The PDK used here is ASAP7 with modified .lib files: the timing, capacitance and power values were changed, while the .lef, .gds and wire RC files are unchanged. All results below are for the modified .lib, and differ from what the original PDK gives.

## config.mk

```make
export PLATFORM = asap7
export DESIGN_NAME = pipelined_adder
export DESIGN_NICKNAME = d
export VERILOG_FILES = /design/src/rtl/pipelined_adder.sv
export SDC_FILE = /design/constraint.sdc
export NUM_CORES = 1
export LEC_CHECK = 0
export BC_NLDM_LIB_FILES = /design/modified/asap7sc7p5t_AO_RVT_FF_nldm_211120.lib /design/modified/asap7sc7p5t_INVBUF_RVT_FF_nldm_220122.lib /design/modified/asap7sc7p5t_OA_RVT_FF_nldm_211120.lib /design/modified/asap7sc7p5t_SIMPLE_RVT_FF_nldm_211120.lib /design/modified/asap7sc7p5t_SEQ_RVT_FF_nldm_220123.lib
export BUFFER_PORTS_ARGS = -buffer_cell BUFx4_ASAP7_75t_R
export CAP_MARGIN = 20
export CORE_ASPECT_RATIO = 1.75
export CORE_MARGIN = 3
export CORE_UTILIZATION = 45
export CORNER = BC
export CTS_CLUSTER_SIZE = 25
export DETAILED_ROUTE_END_ITERATION = 10
export PLACE_DENSITY_LB_ADDON = 0.15
export SYNTH_ARGS = -nofsm -noshare
export SYNTH_HDL_FRONTEND = slang
export SYNTH_SLANG_ARGS = --single-unit
```

## constraint.sdc

```tcl
# times in ps, capacitances in fF
create_clock -name clk -period 550 [get_ports clk]
set_input_delay 27.5 -clock clk [delete_from_list [all_inputs] [get_ports clk]]
set_output_delay 27.5 -clock clk [all_outputs]
set_load 1 [all_outputs]
```

## src/rtl/pipelined_adder.sv

```systemverilog
// Pipelined adder/subtractor: operands are split into STAGES chunks, one chunk is summed per
// register stage, and the carry ripples stage to stage. All stages advance together on a valid/ready stream.
module pipelined_adder #(
    parameter int WIDTH  = 8,
    parameter int STAGES = 2
) (
    input  logic             clk,
    input  logic             rst,
    input  logic             in_valid,
    output logic             in_ready,
    input  logic             sub,
    input  logic [WIDTH-1:0] a,
    input  logic [WIDTH-1:0] b,
    input  logic             cin,
    output logic             out_valid,
    input  logic             out_ready,
    output logic [WIDTH-1:0] sum,
    output logic             cout
);
    localparam int CHUNK = WIDTH / STAGES;

    generate
        if (STAGES < 1 || STAGES > WIDTH || (WIDTH % STAGES) != 0) begin : g_bad_params
            $error("pipelined_adder: WIDTH must be a multiple of STAGES, 1 <= STAGES <= WIDTH");
        end
    endgenerate

    // Index k is the input side of stage k; index STAGES is the output of the last stage.
    logic [STAGES:0]            w_v;
    logic [STAGES:0]            w_c;
    logic [STAGES:0][WIDTH-1:0] w_a;
    logic [STAGES:0][WIDTH-1:0] w_b;
    logic [STAGES:0][WIDTH-1:0] w_s;
    logic                       w_adv;
    logic                       w_unused;

    assign w_adv    = !w_v[STAGES] | out_ready;
    assign in_ready = w_adv;

    // Subtraction folds into addition: invert B and the carry-in once, at the entry.
    assign w_v[0] = in_valid;
    assign w_a[0] = a;
    assign w_b[0] = b ^ {WIDTH{sub}};
    assign w_c[0] = cin ^ sub;
    assign w_s[0] = '0;

    genvar k;
    generate
        for (k = 0; k < STAGES; k++) begin : g_stage
            logic [CHUNK:0]     w_add;
            logic [WIDTH-1:0]   w_snext;
            logic               r_v;
            logic               r_c;
            logic [WIDTH-1:0]   r_a;
            logic [WIDTH-1:0]   r_b;
            logic [WIDTH-1:0]   r_s;

            assign w_add = {1'b0, w_a[k][k*CHUNK +: CHUNK]}
                         + {1'b0, w_b[k][k*CHUNK +: CHUNK]}
                         + {{CHUNK{1'b0}}, w_c[k]};

            always_comb begin
                w_snext = w_s[k];
                w_snext[k*CHUNK +: CHUNK] = w_add[CHUNK-1:0];
            end

            // Operands travel whole; only chunk k of the partial sum is replaced here.
            always_ff @(posedge clk or posedge rst) begin
                if (rst) begin
                    r_v <= 1'b0;
                    r_c <= 1'b0;
                    r_a <= '0;
                    r_b <= '0;
                    r_s <= '0;
                end else if (w_adv) begin
                    r_v <= w_v[k];
                    r_c <= w_add[CHUNK];
                    r_a <= w_a[k];
                    r_b <= w_b[k];
                    r_s <= w_snext;
                end
            end

            assign w_v[k+1] = r_v;
            assign w_c[k+1] = r_c;
            assign w_a[k+1] = r_a;
            assign w_b[k+1] = r_b;
            assign w_s[k+1] = r_s;
        end
    endgenerate

    // Finished operand chunks are never read again.
    assign w_unused = ^{w_a, w_b};

    assign out_valid = w_v[STAGES];
    assign sum       = w_s[STAGES];
    assign cout      = w_c[STAGES];
endmodule

```

## asap7_excerpts/config.mk

```make
# From asap7/config.mk (excerpt)
# The design's config.mk overrides what is set with ?=.
export DONT_USE_CELLS          = *x1p*_ASAP7* *xp*_ASAP7*
export DONT_USE_CELLS          += SDF* ICG*
export MIN_ROUTING_LAYER       ?= M2
export MIN_CLK_ROUTING_LAYER   ?= M4
export MAX_ROUTING_LAYER       ?= M7
```

## asap7_excerpts/tech.lef

```lef
# From asap7/lef/asap7_tech_1x_201209.lef (excerpt)
LAYER M2
  TYPE ROUTING ;
  DIRECTION HORIZONTAL ;
  WIDTH 0.018 ;
  PITCH 0.045 0.036 ;
END M2
LAYER M3
  TYPE ROUTING ;
  DIRECTION VERTICAL ;
  PITCH 0.036 ;
  WIDTH 0.018 ;
END M3
LAYER M4
  TYPE ROUTING ;
  DIRECTION HORIZONTAL ;
  PITCH 0.048 ;
  WIDTH 0.024 ;
END M4
LAYER M5
  TYPE ROUTING ;
  DIRECTION VERTICAL ;
  PITCH 0.048 ;
  WIDTH 0.024 ;
END M5
LAYER M6
  TYPE ROUTING ;
  DIRECTION HORIZONTAL ;
  PITCH 0.064 ;
  WIDTH 0.032 ;
END M6
LAYER M7
  TYPE ROUTING ;
  DIRECTION VERTICAL ;
  PITCH 0.064 ;
  WIDTH 0.032 ;
  TYPE ROUTING ;
  DIRECTION VERTICAL ;
END M7
# From asap7/lef/asap7sc7p5t_28_R_1x_220121a.lef (excerpt)
SITE asap7sc7p5t
  CLASS CORE ;
  SIZE 0.054 BY 0.270 ;
END asap7sc7p5t
```

## asap7_excerpts/setRC.tcl

```tcl
# From asap7/setRC.tcl (excerpt)
# kohm/um and fF/um, for estimates until the routed wires are extracted.
set_layer_rc -layer M2 -resistance 4.62311E-02 -capacitance 1.84542E-01
set_layer_rc -layer M3 -resistance 3.63251E-02 -capacitance 1.53955E-01
set_layer_rc -layer M4 -resistance 2.03083E-02 -capacitance 1.89434E-01
set_layer_rc -layer M5 -resistance 1.93005E-02 -capacitance 1.71593E-01
set_layer_rc -layer M6 -resistance 1.18619E-02 -capacitance 1.76146E-01
set_layer_rc -layer M7 -resistance 1.25311E-02 -capacitance 1.47030E-01
set_wire_rc -signal -resistance 3.23151E-02 -capacitance 1.73323E-01
set_wire_rc -clock -resistance 5.13971E-02 -capacitance 1.44549E-01
```

## asap7_excerpts/modified/cells.lib

```liberty
/* modified .lib: these are not the original PDK's values */
/* Excerpt of the modified library that the flow read. It holds, for a selection of cell families,
   the type with the most instances after synthesis of run 1. Some cells of the worst setup path
   after synthesis of run 1 are included. Delay tables are given for some arcs of that path, cut to
   the rows and columns near its slews and loads. Where several tables fit an arc's edges, the
   slowest sets its delay; tables that set no delay on this path are left out. Further tables are
   examples, with their first few index points only. All files have the units and conditions of the
   first. Everything else is left out. */
/* /design/modified/asap7sc7p5t_AO_RVT_FF_nldm_211120.lib (modified) */
library (asap7sc7p5t_AO_RVT_FF_nldm_211120) {
  delay_model : table_lookup;
  capacitive_load_unit (1,ff);
  leakage_power_unit : "1pW";
  time_unit : "1ps";
  voltage_unit : "1V";
  input_threshold_pct_fall : 50;
  input_threshold_pct_rise : 50;
  nom_voltage : 0.77;
  output_threshold_pct_fall : 50;
  output_threshold_pct_rise : 50;
  slew_lower_threshold_pct_fall : 10;
  slew_lower_threshold_pct_rise : 10;
  slew_upper_threshold_pct_fall : 90;
  slew_upper_threshold_pct_rise : 90;
  lu_table_template (delay_template_7x7_x1) {
    variable_1 : input_net_transition;
    variable_2 : total_output_net_capacitance;
  }
  power_lut_template (power_template_7x7_x1) {
    variable_1 : input_transition_time;
    variable_2 : total_output_net_capacitance;
  }
  cell (AO21x1_ASAP7_75t_R) {
    area : 0.08748;
    leakage_power () {
      value : 39.3672;
    }
    pin (Y) {
      direction : output;
      function : "(A1 * A2) + (B)";
      timing () {
        related_pin : "A2";
        timing_sense : positive_unate;
        timing_type : combinational;
        cell_rise (delay_template_7x7_x1) {
          index_1 ("10, 20");
          index_2 ("0.72, 1.44");
          values ( \
            "13.773, 16.0403", \
            "15.9433, 18.2661" \
          );
        }
      }
      internal_power () {
        related_pin : "B";
        when : "(!A1 * !A2)";
        rise_power (power_template_7x7_x1) {
          index_1 ("5, 10, 20");
          index_2 ("0.72, 1.44");
          values ( \
            "0.142002, 0.148682", \
            "0.135183, 0.140681", \
            "0.131191, 0.136174" \
          );
        }
      }
    }
    pin (A1) {
      direction : input;
      capacitance : 0.613808;
    }
    pin (A2) {
      direction : input;
      capacitance : 0.627831;
    }
    pin (B) {
      direction : input;
      capacitance : 0.628118;
    }
  }
}
/* /design/modified/asap7sc7p5t_INVBUF_RVT_FF_nldm_220122.lib (modified) */
library (asap7sc7p5t_INVBUF_RVT_FF_nldm_211120) {
  lu_table_template (delay_template_7x7_x1) {
    variable_1 : input_net_transition;
    variable_2 : total_output_net_capacitance;
  }
  cell (BUFx6f_ASAP7_75t_R) {
    area : 0.1458;
    leakage_power () {
      value : 174.823;
    }
    pin (Y) {
      direction : output;
      function : "A";
      timing () {
        related_pin : "A";
        timing_sense : positive_unate;
        timing_type : combinational;
        cell_rise (delay_template_7x7_x1) {
          index_1 ("5, 10");
          index_2 ("5.76, 11.52");
          values ( \
            "20.9916, 25.7798", \
            "23.5458, 28.2924" \
          );
        }
      }
    }
    pin (A) {
      direction : input;
      capacitance : 1.46648;
    }
  }
  cell (INVx1_ASAP7_75t_R) {
    area : 0.04374;
    leakage_power () {
      value : 31.3116;
    }
    pin (Y) {
      direction : output;
      function : "!A";
      timing () {
        related_pin : "A";
        timing_sense : negative_unate;
        timing_type : combinational;
        cell_rise (delay_template_7x7_x1) {
          index_1 ("5, 10");
          index_2 ("0.72, 1.44");
          values ( \
            "5.50842, 7.60293", \
            "7.07598, 9.38648" \
          );
        }
      }
    }
    pin (A) {
      direction : input;
      capacitance : 0.656367;
    }
  }
}
/* /design/modified/asap7sc7p5t_OA_RVT_FF_nldm_211120.lib (modified) */
library (asap7sc7p5t_OA_RVT_FF_nldm_211120) {
  lu_table_template (delay_template_7x7_x1) {
    variable_1 : input_net_transition;
    variable_2 : total_output_net_capacitance;
  }
  cell (OA21x2_ASAP7_75t_R) {
    area : 0.10206;
    leakage_power () {
      value : 97.0823;
    }
    pin (Y) {
      direction : output;
      function : "(A1 * B) + (A2 * B)";
      timing () {
        related_pin : "A1";
        timing_sense : positive_unate;
        timing_type : combinational;
        cell_rise (delay_template_7x7_x1) {
          index_1 ("5, 10");
          index_2 ("1.44, 2.88");
          values ( \
            "13.4131, 15.5833", \
            "14.6664, 16.8371" \
          );
        }
      }
    }
    pin (A1) {
      direction : input;
      capacitance : 0.674009;
    }
    pin (A2) {
      direction : input;
      capacitance : 0.706854;
    }
    pin (B) {
      direction : input;
      capacitance : 0.69359;
    }
  }
}
/* /design/modified/asap7sc7p5t_SIMPLE_RVT_FF_nldm_211120.lib (modified) */
library (asap7sc7p5t_SIMPLE_RVT_FF_nldm_250407) {
  lu_table_template (delay_template_7x7) {
    variable_1 : input_net_transition;
    variable_2 : total_output_net_capacitance;
  }
  power_lut_template (power_template_7x7) {
    variable_1 : input_transition_time;
    variable_2 : total_output_net_capacitance;
  }
  cell (AND2x2_ASAP7_75t_R) {
    area : 0.08748;
    cell_leakage_power : 79.5089;
    leakage_power () {
      value : 79.5089;
    }
    pin (Y) {
      direction : output;
      function : "(A * B)";
      timing () {
        related_pin : "A";
        timing_sense : positive_unate;
        timing_type : combinational;
        cell_rise (delay_template_7x7) {
          index_1 ("5, 10, 20");
          index_2 ("1.44, 2.88, 5.76");
          values ( \
            "23.8955, 27.9871, 35.0452", \
            "25.4904, 29.5781, 36.6269", \
            "28.3369, 32.4463, 39.5159" \
          );
        }
      }
    }
    pin (A) {
      direction : input;
      capacitance : 0.820014;
    }
    pin (B) {
      direction : input;
      capacitance : 0.836666;
    }
  }
  cell (FAx1_ASAP7_75t_R) {
    area : 0.20412;
    cell_leakage_power : 135.25;
    leakage_power () {
      value : 135.25;
    }
    pin (CON) {
      direction : output;
      function : "(!A * !B) + (!A * !CI) + (!B * !CI)";
      timing () {
        related_pin : "B";
        timing_sense : negative_unate;
        timing_type : combinational;
        when : "(!A * CI)";
        cell_rise (delay_template_7x7) {
          index_1 ("10, 20, 40");
          index_2 ("2.88, 5.76");
          values ( \
            "26.6335, 40.8324", \
            "29.5169, 43.7963", \
            "35.5116, 49.8413" \
          );
        }
      }
    }
    pin (SN) {
      direction : output;
      function : "(A * B * !CI) + (A * !B * CI) + (!A * B * CI) + (!A * !B * !CI)";
    }
    pin (A) {
      direction : input;
      capacitance : 2.02285;
    }
    pin (B) {
      direction : input;
      capacitance : 2.21956;
    }
    pin (CI) {
      direction : input;
      capacitance : 1.63478;
    }
  }
  cell (NAND2x1_ASAP7_75t_R) {
    area : 0.08748;
    cell_leakage_power : 65.7205;
    leakage_power () {
      value : 65.7205;
    }
    pin (Y) {
      direction : output;
      function : "(!A) + (!B)";
      timing () {
        related_pin : "A";
        timing_sense : negative_unate;
        timing_type : combinational;
        cell_rise (delay_template_7x7) {
          index_1 ("5, 10, 20");
          index_2 ("0.72, 1.44");
          values ( \
            "11.5549, 14.5382", \
            "13.997, 16.9982", \
            "18.3185, 21.8894" \
          );
        }
      }
    }
    pin (A) {
      direction : input;
      capacitance : 1.28399;
    }
    pin (B) {
      direction : input;
      capacitance : 1.28585;
    }
  }
  cell (NOR2x1_ASAP7_75t_R) {
    area : 0.08748;
    cell_leakage_power : 24.3126;
    leakage_power () {
      value : 24.3126;
    }
    pin (Y) {
      direction : output;
      function : "(!A * !B)";
      timing () {
        related_pin : "A";
        timing_sense : negative_unate;
        timing_type : combinational;
        cell_rise (delay_template_7x7) {
          index_1 ("5, 10, 20");
          index_2 ("0.72, 1.44");
          values ( \
            "7.41358, 9.47765", \
            "8.74522, 10.8752", \
            "10.4608, 13.0003" \
          );
        }
      }
    }
    pin (A) {
      direction : input;
      capacitance : 1.41627;
    }
    pin (B) {
      direction : input;
      capacitance : 1.43545;
    }
  }
  cell (OR2x4_ASAP7_75t_R) {
    area : 0.11664;
    cell_leakage_power : 98.7825;
    leakage_power () {
      value : 98.7825;
    }
    pin (Y) {
      direction : output;
      function : "(A) + (B)";
      timing () {
        related_pin : "A";
        timing_sense : positive_unate;
        timing_type : combinational;
        cell_rise (delay_template_7x7) {
          index_1 ("5, 10, 20");
          index_2 ("2.88, 5.76");
          values ( \
            "27.9197, 31.8184", \
            "30.2152, 34.1176", \
            "34.8235, 38.722" \
          );
        }
      }
    }
    pin (A) {
      direction : input;
      capacitance : 0.819413;
    }
    pin (B) {
      direction : input;
      capacitance : 0.81785;
    }
  }
  cell (TIEHIx1_ASAP7_75t_R) {
    area : 0.04374;
    cell_leakage_power : 0.527556;
    leakage_power () {
      value : 0.527556;
    }
    pin (H) {
      direction : output;
      function : "1";
    }
  }
  cell (XNOR2x2_ASAP7_75t_R) {
    area : 0.16038;
    pin (Y) {
      direction : output;
      function : "(A * B) + (!A * !B)";
      timing () {
        related_pin : "A";
        timing_sense : negative_unate;
        timing_type : combinational;
        when : "!B";
        cell_fall (delay_template_7x7) {
          index_1 ("10, 20, 40");
          index_2 ("1.44, 2.88, 5.76");
          values ( \
            "40.8359, 44.9071, 51.6164", \
            "44.6088, 48.6621, 55.3722", \
            "49.7299, 53.7838, 60.4815" \
          );
        }
      }
      timing () {
        related_pin : "B";
        timing_sense : non_unate;
        timing_type : combinational;
        cell_rise (delay_template_7x7) {
          index_1 ("10, 20, 40");
          index_2 ("1.44, 2.88, 5.76");
          values ( \
            "34.3618, 37.9423, 44.368", \
            "38.524, 42.1023, 48.5329", \
            "44.2147, 47.7966, 54.2305" \
          );
        }
      }
    }
    pin (A) {
      direction : input;
      capacitance : 1.14717;
    }
    pin (B) {
      direction : input;
      capacitance : 1.0752;
    }
  }
  cell (XOR2x2_ASAP7_75t_R) {
    area : 0.16038;
    cell_leakage_power : 105.672;
    leakage_power () {
      value : 105.672;
    }
    pin (Y) {
      direction : output;
      function : "(A * !B) + (!A * B)";
      internal_power () {
        related_pin : "B";
        rise_power (power_template_7x7) {
          index_1 ("5, 10");
          index_2 ("1.44, 2.88");
          values ( \
            "1.07641, 1.08766", \
            "1.06622, 1.07974" \
          );
        }
      }
    }
    pin (A) {
      direction : input;
      capacitance : 1.05558;
    }
    pin (B) {
      direction : input;
      capacitance : 1.14664;
    }
  }
}
/* /design/modified/asap7sc7p5t_SEQ_RVT_FF_nldm_220123.lib (modified) */
library (asap7sc7p5t_SEQ_RVT_FF_nldm_220123) {
  lu_table_template (delay_template_7x7) {
    variable_1 : input_net_transition;
    variable_2 : total_output_net_capacitance;
  }
  power_lut_template (passive_power_template_7x1) {
    variable_1 : input_transition_time;
  }
  cell (DFFASRHQNx1_ASAP7_75t_R) {
    area : 0.37908;
    leakage_power () {
      value : 184.951;
    }
    pin (QN) {
      direction : output;
      function : "IQN";
      timing () {
        related_pin : "CLK";
        timing_sense : non_unate;
        timing_type : rising_edge;
        cell_rise (delay_template_7x7) {
          index_1 ("5, 10, 20");
          index_2 ("0.72, 1.44");
          values ( \
            "55.7853, 61.1185", \
            "58.0731, 63.4215", \
            "62.1619, 67.5109" \
          );
        }
      }
    }
    pin (CLK) {
      direction : input;
      capacitance : 0.573593;
      internal_power () {
        when : "(!D * !RESETN * !SETN * !QN)";
        rise_power (passive_power_template_7x1) {
          index_1 ("5, 10");
          values ( \
            "0.41478, 0.408778" \
          );
        }
      }
    }
    pin (D) {
      direction : input;
      capacitance : 0.710709;
    }
    pin (RESETN) {
      direction : input;
      capacitance : 0.915316;
    }
    pin (SETN) {
      direction : input;
      capacitance : 1.32748;
    }
    ff (IQN,IQNN) {
      clear : "!SETN";
      clocked_on : "CLK";
      next_state : "!D";
      preset : "!RESETN";
    }
  }
}
```

# results with the modified .lib
Yosys cells after proc, flatten, opt, wreduce, memory -nomap -nowiden
Cells that the tools add are included.

cells by class
  $add $sub $neg = 4
  multiply operators = 0
  div/mod/pow operators = 0
  order comparisons = 0
  eq/ne operators = 0
  shift operators = 0
  muxes and demuxes = 0
  bitwise gates (word level) = 3
  reductions and logical operators = 1

operators by type and width
  operator              count
  adder 4 x 4 -> 5 bit  2
  adder 5 x 1 -> 5 bit  2
  bitwise XOR 8 bit     1
  zero test 1 bit       1
  bitwise OR 1 bit      1
  bitwise XOR 1 bit     1

storage, ports and cells
  flip-flop bits (word level) = 32
  latch bits = 0
  bits in writable memories = 0
  bits in read-only memories = 0
  bits of input ports = 22
  output and inout bits = 11
  memories = 0

Depth between registers and ports, before layout
Gate-level depths: netlist of run 1.

  depth after elaboration = 3
  gate-level depth with buffers = 8

Worst setup path before layout of run 1
Ideal clock, no wire load.

  kind = input -> register
  from = input port sub
  to = register g_stage[0].r_s[2]
  data arrival time = 250.9 ps
  slack = 276.8 ps
  cell stages on the path = 7
  path buffers = 1
  cell sequence = BUFx6f > XNOR2x2 > FAx1 > FAx1 > XOR2x2 > XNOR2x2 > AO21x1

between the ends
  word-level cells in the longest chain between the ends = 3

ends and longest elaborated chain
  element                 line  source
  start, declared         11    input logic sub,
  bitwise XOR 8 bit       43    assign w_b[0] = b ^ {WIDTH{sub}};
  adder 4 x 4 -> 5 bit    59    + {1'b0, w_b[k][k*CHUNK +: CHUNK]}
  adder 5 x 1 -> 5 bit *  60    + {{CHUNK{1'b0}}, w_c[k]};
  end signal, assigned    80    r_s <= w_snext;
  end, declared           56    logic [WIDTH-1:0] r_s;

Mark *: on every way between the ends. The rest lies on a longest branch, timed or not.
A chain may end at the register's enable or synchronous reset.

Final worst setup path of run 1
  from = register g_stage[1].r_v (netlist: out_valid)
  to = output port in_ready

between the ends
  word-level cells in the longest chain between the ends = 2

ends and longest elaborated chain
  element                 line  source
  start, declared         52    logic r_v;
  start signal, assigned  76    r_v <= w_v[k];
  zero test 1 bit         37    assign w_adv = !w_v[STAGES] | out_ready;
  bitwise OR 1 bit        37
  end, declared           10    output logic in_ready,

Every way passes these cells.

The excerpt's cells in the synthesized netlist of run 1
instances and area
  cell              count  area (sq um)
  DFFASRHQNx1       24     9.098
  INVx1             21     0.919
  AO21x1            16     1.400
  NAND2x1           10     0.875
  AND2x2            9      0.787
  NOR2x1            9      0.787
  XOR2x2            7      1.123
  OA21x2            7      0.714
  FAx1              5      1.021
  XNOR2x2           5      0.802
  BUFx6f            2      0.292
  OR2x4             1      0.117
  TIEHIx1           1      0.044
  other types (10)  16     1.895
  all cells         133    19.873

Worst setup path after synthesis of run 1, arc by arc
Ideal clock, no wire load.

start of the path
  kind = input -> register
  input arrival = 27.5 ps

arcs
  cell     timing arc  edge in and out  slew at the input (ps)  fanout  output load (fF)  cell delay (ps)
  BUFx6f   A->Y        rise->rise       0.0                     10      11.21             23.0
  XNOR2x2  A->Y        rise->fall       23.7                    1       2.22              47.8
  FAx1     B->CON      fall->rise       16.8                    3       3.48              31.6
  FAx1     B->CON      rise->fall       52.4                    2       1.71              26.9
  XOR2x2   A->Y        fall->rise       33.0                    1       1.08              46.4
  XNOR2x2  B->Y        rise->rise       13.2                    1       0.63              33.7
  AO21x1   A2->Y       rise->rise       11.3                    1       0.71              14.0

at the end point
  data arrival time = 250.9 ps
  required time = 527.6 ps
  slack = 276.8 ps

# results with the modified .lib
==> results of run 1 <==
flip-flops by register name (all words and copies together), names as in the netlist:
register	cells
out_valid	1
g_stage.r_c	1
g_stage.r_v	1
g_stage.r_a	4
g_stage.r_s	4
cout	1
sum	8
g_stage.r_b	4
Yosys cell counts:
library cell	instances
OR2x2_ASAP7_75t_R	1
AND2x2_ASAP7_75t_R	9
AO22x1_ASAP7_75t_R	1
XNOR2x2_ASAP7_75t_R	5
OR2x4_ASAP7_75t_R	1
XOR2x2_ASAP7_75t_R	7
TIEHIx1_ASAP7_75t_R	1
INVx1_ASAP7_75t_R	21
AND3x1_ASAP7_75t_R	1
OA21x2_ASAP7_75t_R	7
BUFx2_ASAP7_75t_R	2
FAx1_ASAP7_75t_R	5
XOR2x1_ASAP7_75t_R	2
BUFx6f_ASAP7_75t_R	2
MAJx2_ASAP7_75t_R	5
AO221x2_ASAP7_75t_R	1
NOR2x1_ASAP7_75t_R	9
NAND2x1_ASAP7_75t_R	10
BUFx3_ASAP7_75t_R	1
AO21x1_ASAP7_75t_R	16
INVx3_ASAP7_75t_R	1
AOI21x1_ASAP7_75t_R	1
DFFASRHQNx1_ASAP7_75t_R	24
power by group through the flow:
stage	combinational [mW]	sequential, mW	clock (mW)
2_1_floorplan	0.0838	0.115	0
3_3_place_gp	0.117	0.116	0
3_5_place_dp	0.119	0.117	0
4_1_cts	0.121	0.115	0.0373
5_1_grt	0.126	0.116	0.0389
6_report	0.120	0.114	0.0363
worst paths after layout:
check | end | cells past startpoint
max | in_ready | 3
min | g_stage[0].r_b[6] | 3
max reg2reg | g_stage[0].r_s[3] | 4
min reg2reg | out_valid | 1
max in group asynchronous | sum[4] | 3
min in group asynchronous | cout | 3
what timing repair did:
| action | 4_1_cts | 5_1_grt |
|---|---|---|
| endpoints found under the setup margin | 0 | 0 |
| hold buffers | 13 | 1 |
| hold endpoints to repair | 20 | 1 |
layer usage:
| metal | wire [um] | track usage | part of all wire | vias up |
|---|---|---|---|---|
| M2 | 106 | 0.0480 | 0.28 | 684 |
| M3 | 196 | 0.0624 | 0.51 | 63 |
| M4 | 48 | 0.0202 | 0.13 | 20 |
| M7 | 0 | 0 | 0 | - |
| M1 | - | - | - | 503 |
| M6 | 0 | 0 | 0 | 0 |
| M5 | 29 | 0.0151 | 0.076 | 0 |
area by class of cell:
type                       instances  area [sq um]  share of cell area
multi-input combinational         81          9.21               0.344
sequential                        24          9.10               0.340
inverter                          22         0.991              0.0370
tap                               62          1.81              0.0675
clock buffer                       4         0.335              0.0125
tie                               24          1.05              0.0392
timing repair buffer              46          4.29               0.160
per-stage QoR:
stage,power (mW),setup slack (ps),cells,area (sq um)
after CTS,0.273,195,262,26.7
after floorplan,0.199,277,156,20.9
after global placement,0.234,251,245,25.4
after detailed placement,0.235,246,245,25.4
after global routing,0.281,182,263,26.8
final,0.271,201,263,26.8
critical path, stage by stage, from the launching register on:
cell and delay [ps]:
DFFASRHQNx1_ASAP7_75t_R 81, NOR2x1_ASAP7_75t_R 50, INVx3_ASAP7_75t_R 57, BUFx4_ASAP7_75t_R 66
kinds of logic after synthesis:
family	count (synthesis)	synth area share
compound gates	26	0.127
xor+xnor	14	0.114
fa+ha+maj	10	0.0844
buf+inv	27	0.0763
flops	24	0.458
other cells	1	0.00220
simple gates	31	0.138
==> run summary, run 1 <==
The clock passes through at most 2 buffers. For the finished layout, the period the worst path requires is 349 ps. The area share of the largest cell type after synthesis came out at 0.458.

The part of the cycle the worst path needs came out at 0.634. Flip-flop and latch count after synthesis: 24. The library cells used most frequently in the layout, excluding fill and tap cells, are BUFx4_ASAP7_75t_R, DFFASRHQNx1_ASAP7_75t_R, TIEHIx1_ASAP7_75t_R, INVx1_ASAP7_75t_R, BUFx2_ASAP7_75t_R. The logs give 41.6 sq um for the core outline area and 5.62 ps for the final worst clock skew. Counting the buffers created by CTS gives 3. The combinational cell fraction of total power was 0.443. Row generation in the floorplan step produced 31 rows. The filler cells instantiated in the layout total 215. The worst hold path belongs to the class input pin to flip-flop. The achievable frequency is 2870 MHz, and the largest net degree at the start of global routing is 38. The tools report the H-tree depth as 1. The run gives 33 as the number of top-level pins. The worst setup path is of the flip-flop to primary output kind.

The clock share of power was 0.134; the number of global-route vias before repair was 1354. Detailed placement ended at an HPWL of 317 um. The tools report the start point of the worst min-delay path as b[6]. The detail route stage leaves a number of antenna-violating nets equal to 0. The flow ran to the end, and the final reports show no timing, DRC or antenna violations. In the routed layout, each cell is associated on average with a via count of 4.83. Along the worst path, the maximum fanout reaches 37. Leaving out fill and tap cells, the most frequent cell in the layout is BUFx4_ASAP7_75t_R.

The routed layout has 1270 vias. The run gives 2 as the first-pass iteration count of the detailed router. For this design the ratio of total power to cell area is 10100 nW/um^2.

The run gives 0 as the final max-slew violation count. The synthesized area per cell works out to 0.149 sq um. Relative to the synthesized area, the layout overhead comes to 34.8%. The maximum vdd ir drop was 4.34 mV; the tightest slew margin relative to the limit was 0.450. Once the clock tree was built, the setup fixing pass inserted 0 buffers. The count of buffers inserted at the top-level ports was 32.

The die area was 163 sq um; the final weighted congestion in routability-driven placement was 0.513. Gate count after technology mapping: 133. The run gives 0.458 as the sequential area share after synthesis. The root buffer cell chosen for the clock tree is BUFx2_ASAP7_75t_R. The fraction of layout cells with a size suffix above 1 was 0.433; the effective utilization at floorplan was 0.478. The run gives 193 uW as the internal power component. The total congestion overflow came out at 0. The top cell type by total area after synthesis is DFFASRHQNx1_ASAP7_75t_R. Summed over all cells, the static leakage comes to 10.7 nW. For the count of yosys warnings during synthesis, the log shows 1.

Setup repair after global routing left no endpoint under its margin. The sink count of the clock tree is 24. The chip height came out at 14.8 um. The first global-routing pass estimated 624 um of wire. By area the synthesized netlist is led by DFFASRHQNx1_ASAP7_75t_R, AO21x1_ASAP7_75t_R, XOR2x2_ASAP7_75t_R, FAx1_ASAP7_75t_R, INVx1_ASAP7_75t_R. Proportion of total power due to net switching: 0.287. In the routed design, unresolved DRC markers number 0.

The net switching component of the power came out at 77.8 uW. Counting distinct cell types in the post-synthesis netlist gives 23. The number of antenna diodes in the final layout is 0. Clock-pin slew was measured on the worst setup and hold paths at 52 ps. The sum of routed wire length over all layers was 381 um.

Dividing the detail-routed wire length by the instance count gives 1.45 um. The die is 11.0 um wide. The final core utilization is 0.644. The tools report the element type at the critical path end as a primary output. At the pin with the least slew margin, the transition time is 176 ps.

The final number of hold-violating endpoints is 0. The startpoint identified for the worst register-to-register timing path is out_valid. The tools report the net count reported at finish as 229.

Max-cap violations in this run came to 0. In this run, the number of DRC markers left after iteration 0 of detailed routing was 27. The worst path required time was 523 ps; the global router's overall resource usage was 0.0298.

In this run the register-to-register setup slack is 265 ps. TritonCTS built the clock tree. The tools report the category of the worst setup path launch point as a flip-flop.

The proportion of power drawn by flip-flops and latches was 0.423; the post-synthesis instance area was 19.9 sq um. In the final timing run, aggregate negative setup slack is 0 ps. The clock latency on the worst-skew pair came out at 63 ps. The worst-case hold slack is 5.02 ps. The critical path starts at out_valid. The arrival time at the worst endpoint was 321 ps.

The run gives 0 as the number of setup violations in the final report. Post-CTS repair changed the size of 0 cells.
Note: power is estimated with default switching activity, not from simulation.
==> inputs of run 2 (changes only) <==
- ABC_AREA: default -> 1
- clock period: 550 -> 330 ps (I/O delays scaled with it)
# results with the modified .lib
==> run 2 against run 1 <==
- wire length up 5.2%
- first-iteration DRC count down 11%
- clock power up 66%
- power up 63%
- non-clock buffer count up 11
- largest power group unchanged
- clock skew up 0.82 ps
- sequential power up 66%
- die area up 4.5%
- largest cell class unchanged
- cell area up 9.3%
==> run summary, run 2 <==
H-tree depth: 1 (unchanged). Number of flip-flops under the largest register name: 8 (unchanged). The tools report the residual antenna-violating net count after detailed routing as 0 (unchanged).

The total clock buffers created by CTS is 3 (unchanged), and the chip height is 15.2 um (+2.5%). For the gate count after technology mapping, the log shows 156 (+17%). The final weighted congestion in routability-driven placement came out at 0.488 (-4.9%). For the sequential area share after synthesis, the log shows 0.422 (-0.0362). The total area of multi-input combinational cells is 10.4 sq um (+13%). The category of the most critical setup path is flip-flop to primary output. The sink count of the clock tree is 24 (unchanged), and the count of buffer and inverter cells on the critical path is 2 (unchanged).

Power density over the cells: 15100 nW/um^2 (+49%). The run gives 64 ps (about the same) as the clock latency on the worst-skew pair. From synthesis to final layout, the design area changed by 35.7%.

The DRC violations left is 0 (unchanged), and the overall die width is 11.2 um (+1.9%). The maximum vdd ir drop is 6.73 mV (+55%). For the unique cell type count in the Yosys netlist, the log shows 23 (unchanged). The class of the worst hold path is input pin to flip-flop. Sum of routed wire length over all layers: 401 um (+5.2%). For the arrival time at the worst endpoint, the log shows 278 ps (-43 ps).

The number of inserted diodes is 0 (unchanged), and the count of yosys warnings during synthesis is 1 (unchanged). DFFASRHQNx1_ASAP7_75t_R takes more of the synthesized area than any other cell. The worst setup path is launched from a flip-flop. The count of hold buffers inserted by post-cts repair was 24 (+11); the net count reported at finish was 263 (+15%). The worst setup slack after layout is 35.2 ps (-166 ps), and the largest net degree at the start of global routing is 35 (-7.9%). Number of global-route vias before repair: 1497 (+11%). Among all flip-flop cells after synthesis, the most frequent one is DFFASRHQNx1_ASAP7_75t_R. The fraction of layout cells with a size suffix above 1 was 0.336 (-0.0967). The actual transition at the worst max-transition pin is 171 ps (-5.10 ps), and the final number of hold-violating endpoints is 0 (unchanged). The final worst clock skew was 6.44 ps (+0.817 ps); the static leakage was 10.4 nW (-3.0%).

The worst setup path is captured at a primary output. The run gives 0.0304 (+0.000637) as the global router's overall resource usage. The logs give 9.10 sq um (unchanged) for the sequential standard cell area and 0.466 (+0.0159) for the tightest slew margin relative to the limit.

The most common cell in the synthesized netlist is NOR2x1_ASAP7_75t_R. Setup repair after global routing left no endpoint under its margin. The worst path required time was 314 ps (-209 ps); the vias per cell was 4.80 (-0.58%). Traced cell by cell, the critical path runs through NOR2x1 > INVx3 > BUFx4. The final period demand of the worst path was 295 ps.

The tree is rooted in a BUFx2_ASAP7_75t_R. The detailed placement HPWL was 348 um (+9.7%); the effective utilization at floorplan was 0.467 (-0.0108). The tools report the number of setup violations in the final report as 0 (unchanged). The library cells used most frequently in the layout, excluding fill and tap cells, are NOR2x1_ASAP7_75t_R, BUFx4_ASAP7_75t_R, INVx1_ASAP7_75t_R, BUFx2_ASAP7_75t_R.

The final core utilization was 0.634 (-0.0103); the share of async-settable or async-resettable flops after synthesis was 1.00 (unchanged). The part of the cycle the worst path needs is 0.893. Sorting the synthesized cells by how often they occur yields NOR2x1_ASAP7_75t_R, INVx1_ASAP7_75t_R, DFFASRHQNx1_ASAP7_75t_R, AO21x1_ASAP7_75t_R, OAI21x1_ASAP7_75t_R. The first-pass iteration count of the detailed router was 2 (unchanged). The largest fanout of any net on the critical path is 34 (-8.1%), and the total congestion overflow is 0 (unchanged). The die area is 170 sq um (+4.5%). Based on the critical path, the design can be clocked at up to 3390 MHz. The post-detailed-route wirelength per cell works out to 1.33 um (-8.0%).

The global-route wire length before repair was 673 um (+7.9%); the pre-CTS setup slack was 55.0 ps (-191 ps). For the count of filler cells inserted in the layout, the log shows 273 (+27%). The flip-flop and latch count after synthesis was 24 (unchanged); the vias after detailed routing was 1445 (+14%). The logs give 0 (unchanged) for the post-CTS setup-driven buffer insertion count and 24 (-11%) for the number of DRC violations after detailed-routing iteration 0.

The peak per-stage delay on the critical path was 81 ps (about the same); the sum of negative setup slack was 0 ps (unchanged). The area share of the largest cell type after synthesis came out at 0.422 (-0.0362). On the critical path, the stage with the largest delay is an instance of DFFASRHQNx1_ASAP7_75t_R. The run gives 0 (unchanged) as the final max-slew violation count. For the register-to-register setup slack, the log shows 77 ps (-188 ps).

The max-cap violation count came out at 0 (unchanged). Sorting the synthesized cells by area gives the leading types as DFFASRHQNx1_ASAP7_75t_R, NOR2x1_ASAP7_75t_R, OAI21x1_ASAP7_75t_R, AO21x1_ASAP7_75t_R, INVx1_ASAP7_75t_R. On the critical path the largest part of the delay comes from buffers and inverters. The total number of placement rows is 33 (+6.5%). The run finished with clean final reports. The number of top-level pins was 33 (unchanged); the post-synthesis instance area was 21.6 sq um (+8.6%).

For the maximum buffer depth of the clock tree, the log shows 2 (unchanged). The synthesized area per cell works out to 0.138 sq um (-7.4%). TritonCTS built the clock tree.

The count of buffers inserted at the top-level ports came out at 32 (unchanged). The run gives 442 uW (+63%) as the total power. The clock-pin transition on the worst setup and hold timing paths was 52 ps (about the same); the core outline area was 46.2 sq um (+11%).

The count of cells resized by post-cts repair is 0 (unchanged).
[run 2: cell type report]
cell class / instances / area share
Clock buffer: 4 / 0.0115
Inverter: 30 / 0.0468
Tie cell: 24 / 0.0359
Sequential cell: 24 / 0.311
Multi-Input combinational cell: 96 / 0.355
Tap cell: 66 / 0.0657
Timing Repair Buffer: 57 / 0.174
[run 2: worst reg2reg max path: stages, from the launching register on]
cell and delay, ps:
DFFASRHQNx1_ASAP7_75t_R 80, INVx1_ASAP7_75t_R 18, FAx1_ASAP7_75t_R 14, INVx1_ASAP7_75t_R 13, FAx1_ASAP7_75t_R 23, FAx1_ASAP7_75t_R 25
XOR2x2_ASAP7_75t_R 49, AO21x1_ASAP7_75t_R 13
[run 2: metrics by stage]
step                      area (sq um)  hold slack, ps  cells
after floorplan                   22.6            15.0    179
after global placement            27.2            43.6    273
after detailed placement          27.2            43.6    273
after CTS                         29.3           0.258    301
after global routing              29.3           0.881    301
final                             29.3            1.39    301
[run 2: where the power goes]
group / leakage (nW) / total (mW) / switching, mW / internal (mW)
Clock: 0.146 / 0.0602 / 0.0354 / 0.0249
Sequential: 2.73 / 0.189 / 0.0218 / 0.168
Combinational: 7.49 / 0.192 / 0.0810 / 0.111
[run 2: layer usage]
layer	routed length [um]	vias up	GRT usage
M7	0	-	0
M6	0	0	0
M5	26	0	0.0172
M4	47	16	0.0180
M3	204	48	0.0627
M2	123	782	0.0507
M1	-	599	-
[run 2: path summary, 6_finish.rpt]
| path | start | to | cells past startpoint |
|---|---|---|---|
| worst max register to register | g_stage[0].r_c | sum[7] | 7 |
| worst min register to register | g_stage[0].r_b[5] | g_stage[0].r_b[5] | 1 |
| worst max-delay path | out_valid | in_ready | 3 |
| min in group asynchronous | rst | sum[1] | 3 |
| max in group asynchronous | rst | g_stage[0].r_a[5] | 3 |
| worst min-delay path | b[2] | g_stage[0].r_s[3] | 7 |
[run 2: kinds of logic (layout without fill, tap and decap cells)]
logic type | count (synthesis) | after routing | synth area share
flops | 24 | 24 | 0.422
xor+xnor | 6 | 6 | 0.0446
simple gates | 44 | 44 | 0.186
compound gates | 40 | 40 | 0.197
fa+ha+maj | 6 | 6 | 0.0534
other cells | 1 | 24 | 0.00203
buf+inv | 35 | 91 | 0.0946
==> inputs of run 3 (changes only) <==
- CELL_PAD_IN_SITES_DETAIL_PLACEMENT: default -> 2
- CELL_PAD_IN_SITES_GLOBAL_PLACEMENT: default -> 2
- CORE_UTILIZATION: 45 -> 36
- GPL_ROUTABILITY_DRIVEN: default -> 0
# results with the modified .lib
==> run 3 against run 2 <==
- sequential share of layout area decreased by 0.17 points
- sequential power is essentially flat
- utilization down 12 points
- final cell count up 2.3%
- maximum frequency decreased by 2.8%
- die area rose by 13%
- critical path depth stayed put
- worst hold slack improved by 1.4 ps
- clock-buffer cell count stayed put
- flip-flop and latch count unchanged
- global-route usage grew 0.27 points
- first-iteration DRC count rose by 46%
- critical endpoint unchanged
- largest cell class unchanged
==> run summary, run 3 (synthesized netlist as in run 2, its figures left out) <==
The logs give 29.4 sq um (+0.55%) for the finished layout cell area and 0 (unchanged) for the max-cap violation count. The fraction of layout cells with a size suffix above 1 is 0.333 (-0.00284), and the count of buffers inserted at the top-level ports is 32 (unchanged). The detailed placement HPWL is 424 um (+22%), and the number of inserted diodes is 0 (unchanged). The run gives 192 sq um (+13%) as the die area. The total power was 445 uW (+0.69%). The class of the worst hold path was input pin to flip-flop.

The tools report the total clock buffers created by CTS as 3 (unchanged). Global router's overall resource usage: 0.0331 (+0.00272). For the sink count of the clock tree, the log shows 24 (unchanged). The tools report the arrival time at the worst endpoint as 287 ps (+8 ps).

CTS placed an instance of BUFx2_ASAP7_75t_R at the clock tree root. The H-tree depth was 1 (unchanged); the maximum vdd ir drop was 5.27 mV (-22%). For the pre-CTS setup slack, the log shows 50.0 ps (-5.04 ps).

The sum of negative setup slack is 0 ps (unchanged), and the achievable frequency is 3300 MHz (-2.8%). The logs give 1456 (+0.76%) for the vias after detailed routing and 0.374 (-0.0933) for the effective utilization at floorplan. The clock share of power is 0.136 (about the same), and the largest fanout of any net on the critical path is 34 (unchanged). The post-CTS setup-driven buffer insertion count is 0 (unchanged), and the net switching component of the power is 141 uW (+2.3%). The run gives 0 (unchanged) as the DRC violations left. For the final max-slew violation count, the log shows 0 (unchanged).

The length of routed wiring on M2 came out at 146 um (+19%). STA classifies the critical path endpoint as a primary output. Worst setup slack after layout: 26.9 ps (-8.37 ps).

The library cells used most frequently in the layout, excluding fill and tap cells, are NOR2x1_ASAP7_75t_R, BUFx4_ASAP7_75t_R, INVx1_ASAP7_75t_R, BUFx2_ASAP7_75t_R. Placed cell area: 27.4 sq um (+0.86%). TritonCTS built the clock tree. The clock-pin transition on the worst setup and hold timing paths came out at 51 ps (about the same). The net count reported at finish is 262 (-0.38%), and the tightest slew margin relative to the limit is 0.455 (-0.0107). The flow ran to the end, and the final reports show no timing, DRC or antenna violations.

The number of setup violations in the final report came out at 0 (unchanged). The final period demand of the worst path came out at 303 ps (+8.37 ps). The critical path is of the flip-flop to primary output type. The proportion of total power due to net switching is 0.317 (+0.00489), and the final number of hold-violating endpoints is 0 (unchanged).

Setup repair after global routing left no endpoint under its margin. The clock latency on the worst-skew pair is 63 ps (about the same), and the number of top-level pins is 33 (unchanged). The sum of routed wire length over all layers is 510 um (+27%), and the largest net degree at the start of global routing is 35 (unchanged). The static leakage came out at 10.3 nW (-0.43%).

The number of flip-flops under the largest register name was 8 (unchanged); the maximum buffer depth of the clock tree was 2 (unchanged). The chip height works out to 16.2 um (+7.1%). The first-pass iteration count of the detailed router was 2 (unchanged); the count of hold buffers inserted by post-cts repair was 23 (-4.2%).

The category of the worst setup path launch point was a flip-flop. The power density over the cells came out at 15100 nW/um^2 (+0.14%). Final worst clock skew: 4.84 ps (-1.60 ps). For the total congestion overflow, the log shows 0 (unchanged). The core outline area was 57.7 sq um (+25%). The overall die width works out to 11.9 um (+5.5%). The post-detailed-route wirelength per cell is 1.66 um (+24%), and the residual antenna-violating net count after detailed routing is 0 (unchanged). The worst-case hold slack is 2.82 ps (+1.43 ps), and the total M3 wirelength after detailed routing is 286 um (+40%). Part of the cycle the worst path needs: 0.919 (+0.0253).

The run gives 413 (+51%) as the count of filler cells inserted in the layout. The logs give 1670 (+12%) for the number of global-route vias before repair and 0.437 (+0.002) for the combinational cell fraction of total power. The run gives 35 (+46%) as the number of DRC violations after detailed-routing iteration 0.

The M4 wire length was 44 um (-6.4%). The total number of placement rows came out at 37 (+12%). The vias per cell was 4.73 (-1.5%); the count of cells resized by post-cts repair was 0 (unchanged). Global-route wire length before repair: 803 um (+19%). The actual transition at the worst max-transition pin is 174 ps (+3.42 ps). The worst path required time came out at 314 ps (about the same).

From synthesis to final layout, the design area changed by 36.4%. The internal power component was 304 uW (about the same). The proportion of power drawn by flip-flops and latches came out at 0.427 (-0.002).
-- run 3: changes by cell type in the layout (fill, tap and decap cells not counted), sizes merged --
cell | previous run | this run
BUF | 61 | 60
-- run 3: worst paths after layout --
check | startpoint | end | slack (ps) | depth (start not counted)
max | out_valid | in_ready | 27 | 3
min | b[2] | g_stage[0].r_s[3] | 3 | 7
max reg2reg | g_stage[0].r_a[4] | sum[7] | 66 | 7
min reg2reg | g_stage[0].r_b[5] | g_stage[0].r_b[5] | 56 | 1
max in group asynchronous | rst | cout | 284 | 3
min in group asynchronous | rst | sum[1] | 8 | 3
-- run 3: routing by layer --
layer / track usage / vias to the layer above / part of all wire
M1: - / 597 / -
M2: 0.0487 / 798 / 0.29
M3: 0.0775 / 42 / 0.56
M4: 0.0152 / 19 / 0.086
M5: 0.0182 / 0 / 0.063
M6: 0 / 0 / 0
M7: 0 / - / 0
-- run 3: power groups by stage --
stage / logic, mW / clock network [mW] / registers [mW]
5_1_grt: 0.205 / 0.0652 / 0.192
4_1_cts: 0.198 / 0.0624 / 0.191
3_3_place_gp: 0.185 / 0 / 0.192
2_1_floorplan: 0.130 / 0 / 0.191
3_5_place_dp: 0.189 / 0 / 0.193
6_report: 0.194 / 0.0605 / 0.190
-- run 3: area by class of cell --
class | count | area, sq um | area share
Inverter | 30 | 1.37 | 0.0466
Timing Repair Buffer | 56 | 5.03 | 0.171
Sequential cell | 24 | 9.10 | 0.309
Tie cell | 24 | 1.05 | 0.0357
Tap cell | 74 | 2.16 | 0.0733
Multi-Input combinational cell | 96 | 10.4 | 0.353
Clock buffer | 4 | 0.335 | 0.0114
-- run 3: metrics by stage --
step,utilization,instances
after global routing,0.510,308
after detailed placement,0.475,281
final,0.510,308
after CTS,0.510,308
after global placement,0.475,281
after floorplan,-,179
-- run 3: critical path: stages, from the launching register on --
cell,delay [ps]
DFFASRHQNx1_ASAP7_75t_R,80
NOR2x1_ASAP7_75t_R,22
INVx3_ASAP7_75t_R,43
BUFx4_ASAP7_75t_R,60
